`config.mk`:
```
export PLATFORM = asap7
export DESIGN_NAME = jstepper_seq
export DESIGN_NICKNAME = d
export VERILOG_FILES = /design/src/rtl/jcpu_pkg.sv /design/src/rtl/jphase_gen.sv /design/src/rtl/jstepper_seq.sv
export SDC_FILE = /design/constraint.sdc
export NUM_CORES = 1
export LEC_CHECK = 0
export BUFFER_PORTS_ARGS = -buffer_cell BUFx2_ASAP7_75t_R
export CORE_UTILIZATION = 45
export CORNER = TC
export CTS_CLUSTER_DIAMETER = 8
export DETAILED_ROUTE_END_ITERATION = 12
export PLACE_DENSITY_LB_ADDON = 0.2
export SLEW_MARGIN = 20
export SYNTH_ARGS = -nofsm -noshare
export SYNTH_HDL_FRONTEND = slang
export SYNTH_HIERARCHICAL = 1
export SYNTH_MINIMUM_KEEP_SIZE = 0
export SYNTH_SLANG_ARGS = --single-unit
```
`constraint.sdc`:
```
# times in ps, capacitances in fF
create_clock -name clk -period 390 [get_ports clk]
set_clock_uncertainty 20 [all_clocks]
set_input_delay 58.5 -clock clk [delete_from_list [all_inputs] [get_ports clk]]
set_output_delay 58.5 -clock clk [all_outputs]
set_load 2 [all_outputs]
```
`src/rtl/jcpu_pkg.sv`:
```
// Shared constants and state type for the instruction stepper.
// Phase encoding matches the sub-step order of the old dual-edge clock pair.
package jcpu_pkg;

  localparam int PHASES = 4;

  localparam logic [1:0] PH_E0   = 2'd0;
  localparam logic [1:0] PH_S    = 2'd1;
  localparam logic [1:0] PH_E2   = 2'd2;
  localparam logic [1:0] PH_IDLE = 2'd3;

  typedef enum logic {
    PREROLL = 1'b0,
    RUN     = 1'b1
  } state_t;

endpackage

```
`src/rtl/jphase_gen.sv`:
```
// Sub-step phase counter with registered enable/set strobes.
// Strobes are computed from the next phase so they change together with phase.
module jphase_gen
  import jcpu_pkg::*;
(
  input  logic       clk,
  input  logic       rst,
  input  logic       en,
  output logic [1:0] phase,
  output logic       clke,
  output logic       clks,
  output logic       wrap_en
);

  logic [1:0] phase_next;

  always_comb begin
    phase_next = phase;
    if (en) phase_next = phase + 2'd1;
  end

  // Reset parks in the idle phase so the first enabled cycle lands on phase 0.
  always_ff @(posedge clk) begin
    if (rst) begin
      phase <= PH_IDLE;
      clke  <= 1'b0;
      clks  <= 1'b0;
    end else begin
      phase <= phase_next;
      clke  <= (phase_next != PH_IDLE);
      clks  <= (phase_next == PH_S);
    end
  end

  assign wrap_en = en && (phase == PH_IDLE);

endmodule

```
`src/rtl/jstepper_seq.sv`:
```
// Instruction stepper: step index/one-hot, instruction boundary pulse and counter.
// Single rising-edge clock; phase generation is delegated to jphase_gen.
module jstepper_seq
  import jcpu_pkg::*;
#(
  parameter  int STEPS = 7,
  parameter  int CNT_W = 16,
  localparam int IDX_W = $clog2(STEPS)
) (
  input  logic             clk,
  input  logic             rst,
  input  logic             en,
  input  logic             end_early,
  output logic [STEPS-1:0] step_oh,
  output logic [IDX_W-1:0] step_idx,
  output logic [1:0]       phase,
  output logic             clke,
  output logic             clks,
  output logic             instr_done,
  output logic [CNT_W-1:0] icount
);

  localparam logic [STEPS-1:0] OH_ONE   = STEPS'(1);
  localparam logic [IDX_W-1:0] IDX_LAST = IDX_W'(STEPS - 1);

  state_t           state, state_next;
  logic             wrap_en;
  logic             wrap;
  logic [IDX_W-1:0] idx_next;

  jphase_gen u_phase (
    .clk     (clk),
    .rst     (rst),
    .en      (en),
    .phase   (phase),
    .clke    (clke),
    .clks    (clks),
    .wrap_en (wrap_en)
  );

  always_ff @(posedge clk) begin
    if (rst) state <= PREROLL;
    else     state <= state_next;
  end

  always_comb begin
    state_next = state;
    case (state)
      PREROLL: if (en) state_next = RUN;
      RUN:     state_next = RUN;
      default: state_next = PREROLL;
    endcase
  end

  // Pre-roll also sits in the idle phase, so wrap_en must be qualified by RUN.
  assign wrap = wrap_en && (state == RUN) && ((step_idx == IDX_LAST) || end_early);

  always_comb begin
    idx_next = step_idx;
    if (state == PREROLL || wrap)  idx_next = '0;
    else if (wrap_en)              idx_next = step_idx + IDX_W'(1);
  end

  always_ff @(posedge clk) begin
    if (rst) begin
      step_idx <= '0;
      step_oh  <= '0;
    end else if (en) begin
      step_idx <= idx_next;
      step_oh  <= OH_ONE << idx_next;
    end
  end

  always_ff @(posedge clk) begin
    if (rst) begin
      instr_done <= 1'b0;
      icount     <= '0;
    end else begin
      instr_done <= wrap;
      if (wrap) icount <= icount + CNT_W'(1);
    end
  end

endmodule
```
==> results_dict.tcl, run 1 <==
set metrics [dict create \
    wl_m2_um 168 \
    p_clk_share_pct 31.5 \
    cts_resized 0 \
    p_int_mw 0.1320 \
    fmax_mhz 2950 \
    timing.rr.end "icount[11]" \
    boundaryPins 35 \
    path_clk_slew_ps 31 \
    yosysWarnings 33 \
    grtUsageTotal_pct 5.920 \
    synth_fp_nets 192 \
    io_buffers 34 \
    m2_usage_pct 12.86 \
    ir_drop_mv 1.121 \
    dp.cells 269 \
    fin_util_pct 54.80 \
    worst_pin_slew_ps 76.22 \
    ys_types 34 \
    reg2reg_setup_slack_ps 51 \
    die_y_um 9.253 \
    dr.pass1.iters 2 \
    hold_viol 0 \
    use_m3_pct 10.99 \
    dp.final_hpwl_um 288.8 \
    holdPathEnd "u_phase/clke" \
    crit_fanout 18 \
    netlist_area_um2 23.68 \
    final_common_cell "BUFx2" \
    stdcell_count 277 \
    syn2layout_area_growth_pct 16.69 \
    maxCapViolCount 0 \
    core_region_area_um2 50.42 \
    finalMaxSlewViolations 0 \
    status "completed" \
    required_ps 409 \
    crit_family "simple AND/OR/NAND/NOR gates" \
    hold_buffers 0 \
    totalWireLength_um 394 \
    synth_ff_type "DFFHQNx1" \
    rr_worst_depth 8 \
    synth.avg_cell_area_um2 0.1259 \
    clk_latency_ps 51 \
    yosys_register_bits 32 \
    start_util_pct 46.96 \
    busiest_layer "M2" \
    gp_congestion 0.5188 \
    postCtsSetupRepairBufs 0 \
    tns_ps 0 \
    hold_depth 2 \
    synthArstFlopShare_pct 0 \
    drt_iter0_markers 4 \
    mostFrequentLayoutCells "BUFx2 (39), INVx1 (34), DFFHQNx1 (32)" \
    routed-wl-m3_um 179 \
    worstHoldStart "rst" \
    htree_levels 2 \
    ant_nets 0 \
    switching_share_pct 27.45 \
    max_slew_margin_pct 76.18 \
    power_density_nw_per_um2 6588 \
    fp-row-count 26 \
    fin_crit_ps 338.9 \
    cts_made_buffers 5 \
    period_share_pct 86.91 \
    routedWlPerCell_um 1.422 \
    seq_area_frac_synth_pct 39.41 \
    p_comb_share_pct 12.4 \
    p_leak_nw 25.37 \
    endpoint_kind "flip-flop" \
    diodes 0 \
    cts.sinks 32 \
    worst_path_most_repeated_cell "OR3x1" \
    layout.nets 228 \
    cpPeakStageDelay_ps 72 \
    dr_total_vias 1637 \
    power.switching_mw 0.04996 \
    drive_above_1_share_pct 35.56 \
    vias_per_cell 5.910 \
    timing.rr.start "u_phase/phase[0]" \
    cp.arrival_ps 358 \
    cts_tree "done" \
    crit_type "flip-flop to flip-flop" \
    grt_pass1_wl_um 659 \
    drc 0 \
    seqPwrFrac_pct 56.1 \
    die_x_um 9.253 \
    cp-start-kind "flip-flop" \
    wl_m4_um 31 \
    root_buffer "BUFx2" \
    grtUsagem4_pct 3.069 \
    slowest_stage "DFFHQNx1" \
    grt_pass1_vias 1558 \
    grt_overflow_total 0 \
    hold_class "input port to flip-flop" \
    cp.buffers_inverters 3 \
    cp_cell_sequence "INVx4 -> AND3x4 -> INVx2 -> OR4x1 -> OR3x1 -> BUFx3 -> OR3x1 -> AOI21x1" \
    design.die.area_um2 85.62 \
    clockBufferDepth 2 \
    grt_max_degree 19 \
    grt_setup_unrepaired "no" \
    setup_viol 0 \
    synthCells 188 \
]
==> cells by family (layout without fill, tap and decap cells) <==
logic type | after synthesis | count (layout) | share of synthesized area, %
AOI/OAI and AO/OA | 39 | 39 | 19.21
xor gates and xnor gates | 4 | 4 | 2.771
buffers and inverters | 46 | 83 | 11.58
DFF | 32 | 32 | 39.41
and+or+nand+nor | 67 | 67 | 27.03
==> Yosys cell counts, types with 2 or more instances <==
master    number  area, um^2
OR5x1          2      0.2333
OR4x1          7      0.7144
INVx1         34       1.487
AND2x2         4      0.3499
BUFx6f         2      0.2916
INVx2          2      0.1166
AND3x2         3      0.3062
XNOR2x2        3      0.4811
AOI21x1        6      0.6998
OR3x1         23       2.012
AO21x1         6      0.5249
OA21x2         5      0.5103
DFFHQNx1      32       9.331
NAND2x1        8      0.6998
AND3x1         6      0.5249
NOR2x1         2      0.1750
OR2x2          7      0.6124
OAI21x1       15       1.750
OA211x2        4      0.4666
BUFx2          3      0.2187
==> area by class of cell <==
cell class              count  area [um^2]
clock inverters             1      0.07290
flip-flops and latches     32        9.331
repair buffers             37        2.741
clock buffers               7       0.5978
well taps                  52        1.516
multi-input cells         110        11.61
fillers                   279        22.79
inverters                  38        1.764
==> state kept, by name (all words and copies together), names as in the netlist <==
| name | cells |
|---|---|
| icount | 16 |
| step_oh | 7 |
| step_idx | 3 |
| u_phase/phase | 2 |
| instr_done | 1 |
| state | 1 |
| u_phase/clke | 1 |
| u_phase/clks | 1 |
==> power groups by stage <==
| stage | combinational (mW) | clock, mW | sequential (mW) |
|---|---|---|---|
| 2_1_floorplan | 0.0187 | 0 | 0.106 |
| 3_3_place_gp | 0.0226 | 0 | 0.106 |
| 3_5_place_dp | 0.0227 | 0 | 0.106 |
| 4_1_cts | 0.0228 | 0.0587 | 0.102 |
| 5_1_grt | 0.0239 | 0.0613 | 0.102 |
| 6_report | 0.0226 | 0.0574 | 0.102 |
==> stage by stage <==
| stage | instance area [um^2] | worst slack [ps] | power (mW) | hold slack, ps |
|---|---|---|---|---|
| floorplan | 23.68 | 50.23 | 0.1242 | 33.21 |
| global placement | 26.96 | 57.10 | 0.1288 | 37.67 |
| detailed placement | 26.96 | 53.53 | 0.1290 | 37.37 |
| CTS | 27.63 | 52.77 | 0.1834 | 19.60 |
| global route | 27.63 | 41.12 | 0.1873 | 19.82 |
| finish | 27.63 | 51.06 | 0.1820 | 20.40 |
==> routing by layer <==
| layer | up-vias | share of wire (%) |
|---|---|---|
| M5 | 0 | 3.8 |
| M7 | - | 0 |
| M3 | 73 | 45 |
| M6 | 0 | 0 |
| M1 | 695 | - |
| M4 | 23 | 7.9 |
| M2 | 846 | 43 |
==> worst max-delay path by stage <==
| stage | start | endpoint | slack (ps) | cells past startpoint |
|---|---|---|---|---|
| floorplan | u_phase/phase[0] | icount[10] | 50 | 10 |
| global placement | u_phase/phase[0] | icount[11] | 57 | 8 |
| detailed placement | u_phase/phase[0] | icount[11] | 54 | 8 |
| CTS | u_phase/phase[0] | icount[11] | 53 | 8 |
| global route | u_phase/phase[0] | icount[9] | 41 | 8 |
| finish | u_phase/phase[0] | icount[11] | 51 | 8 |
Note: power is estimated with default switching activity, not from simulation.
==> run 2: changes to the inputs <==
==> constraint.sdc (replaced) <==
# times in ps, capacitances in fF
create_clock -name clk -period 390 [get_ports clk]
set_clock_uncertainty 20 [all_clocks]
set_input_delay 39 -clock clk [delete_from_list [all_inputs] [get_ports clk]]
set_output_delay 39 -clock clk [all_outputs]
set_load 2 [all_outputs]
==> results_dict.tcl, run 2 (synthesized netlist as in run 1, its figures left out) <==
set metrics [dict create \
    fp-row-count 26 \
    dr.pass1.iters 2 \
    hold_depth 2 \
    final_common_cell "BUFx2" \
    ir_drop_mv 1.260 \
    routedWlPerCell_um 1.428 \
    slowest_stage "DFFHQNx1" \
    hold_class "input port to flip-flop" \
    worst_pin_slew_ps 74.24 \
    grtUsageTotal_pct 5.887 \
    crit_type "flip-flop to flip-flop" \
    dp.final_hpwl_um 294.6 \
    io_buffers 34 \
    cp.arrival_ps 357 \
    required_ps 407 \
    cpPeakStageDelay_ps 71 \
    reg2reg_setup_slack_ps 50 \
    grt_pass1_wl_um 661 \
    vias_per_cell 5.891 \
    crit_fanout 18 \
    rr_worst_depth 8 \
    clk_latency_ps 50 \
    worstHoldStart "rst" \
    final_area_um2 27.60 \
    drive_above_1_share_pct 35.27 \
    largest-register "icount" \
    ant_nets 0 \
    cp_cell_sequence "INVx4 -> AND3x4 -> INVx2 -> OR4x1 -> OR3x1 -> BUFx3 -> OR3x1 -> AOI21x1" \
    grt_max_degree 19 \
    fmax_mhz 2941 \
    die_x_um 9.253 \
    diodes 0 \
    cts_resized 0 \
    period_share_pct 87.19 \
    top_regs "icount x16, step_oh x7, step_idx x3" \
    largest_reg_flops 16 \
    hold_viol 0 \
    place_area_um2 26.96 \
    tns_ps 0 \
    grt_setup_unrepaired "no" \
    drc 0 \
    cp.buffers_inverters 3 \
    layout.nets 228 \
    hold_buffers 0 \
    crit_family "simple AND/OR/NAND/NOR gates" \
    boundaryPins 35 \
    timing.rr.start "u_phase/phase[0]" \
    design.die.area_um2 85.62 \
    cts_made_buffers 5 \
    worst_path_most_repeated_cell "OR3x1" \
    path_clk_slew_ps 30 \
    totalWireLength_um 394 \
    start_util_pct 46.96 \
    syn2layout_area_growth_pct 16.56 \
    postCtsSetupRepairBufs 0 \
    grt_overflow_total 0 \
    htree_levels 2 \
    maxCapViolCount 0 \
    p_leak_nw 25.40 \
    setup_viol 0 \
    finalMaxSlewViolations 0 \
    power_density_nw_per_um2 6609 \
    holdPathEnd "u_phase/clke" \
    status "completed" \
    cp-start-kind "flip-flop" \
    root_buffer "BUFx2" \
    cts_tree "done" \
    fin_crit_ps 340.1 \
    grt_pass1_vias 1518 \
    die_y_um 9.253 \
    dr_total_vias 1626 \
    timing.rr.end "icount[11]" \
    cts.sinks 32 \
    drt_iter0_markers 9 \
    max_slew_margin_pct 76.80 \
    endpoint_kind "flip-flop" \
    core_region_area_um2 50.42 \
    clockBufferDepth 2 \
    gp_congestion 0.5277 \
    mostFrequentLayoutCells "BUFx2 (40), INVx1 (34), DFFHQNx1 (32)" \
]
## run 2: metrics by stage
step           utilization (%)  instances  setup slack (ps)  hold slack, ps  total power [mW]
2_1_floorplan                -        188             50.23           13.71            0.1242
3_3_place_gp             53.47        269             56.34           37.65            0.1289
3_5_place_dp             53.47        269             53.57           38.91            0.1290
4_1_cts                  54.74        276             52.33           1.576            0.1835
5_1_grt                  54.74        276             39.88           1.754            0.1871
6_report                 54.74        276             49.95           1.797            0.1824
## run 2: report_power, final
group | total [mW] | leakage, nW | internal, mW | switching [mW]
logic | 0.0225 | 17.6 | 0.00927 | 0.0133
clock network | 0.0578 | 0.716 | 0.0263 | 0.0315
registers | 0.102 | 7.05 | 0.0994 | 0.00263
total | 0.182 | 25.4 | 0.135 | 0.0474
## run 2: routing by layer
metal  wire length [um]  GRT usage [%]  share of wire, %  up-vias
M7                    0              0                 0        -
M6                    0              0                 0        0
M5                   11          1.775               2.8        0
M4                   27          2.691               6.9       23
M3                  187          11.32                47       71
M2                  168          12.95                43      838
M1                    -              -                 -      694
## run 2: worst max-delay path by stage
stage	startpoint	endpoint	slack [ps]	cells after the start
2_1_floorplan	u_phase/phase[0]	icount[10]	50	10
3_3_place_gp	u_phase/phase[0]	icount[11]	56	8
3_5_place_dp	u_phase/phase[0]	icount[11]	54	8
4_1_cts	u_phase/phase[0]	icount[11]	52	8
5_1_grt	u_phase/phase[0]	icount[11]	40	8
6_report	u_phase/phase[0]	icount[11]	50	8
## run 2: final cells by class
class,instances,area (um^2)
clock buffer,7,0.6415
fill,284,22.82
inverter,38,1.764
multi-input combinational,110,11.61
sequential,32,9.331
tap,52,1.516
timing repair buffer,37,2.741
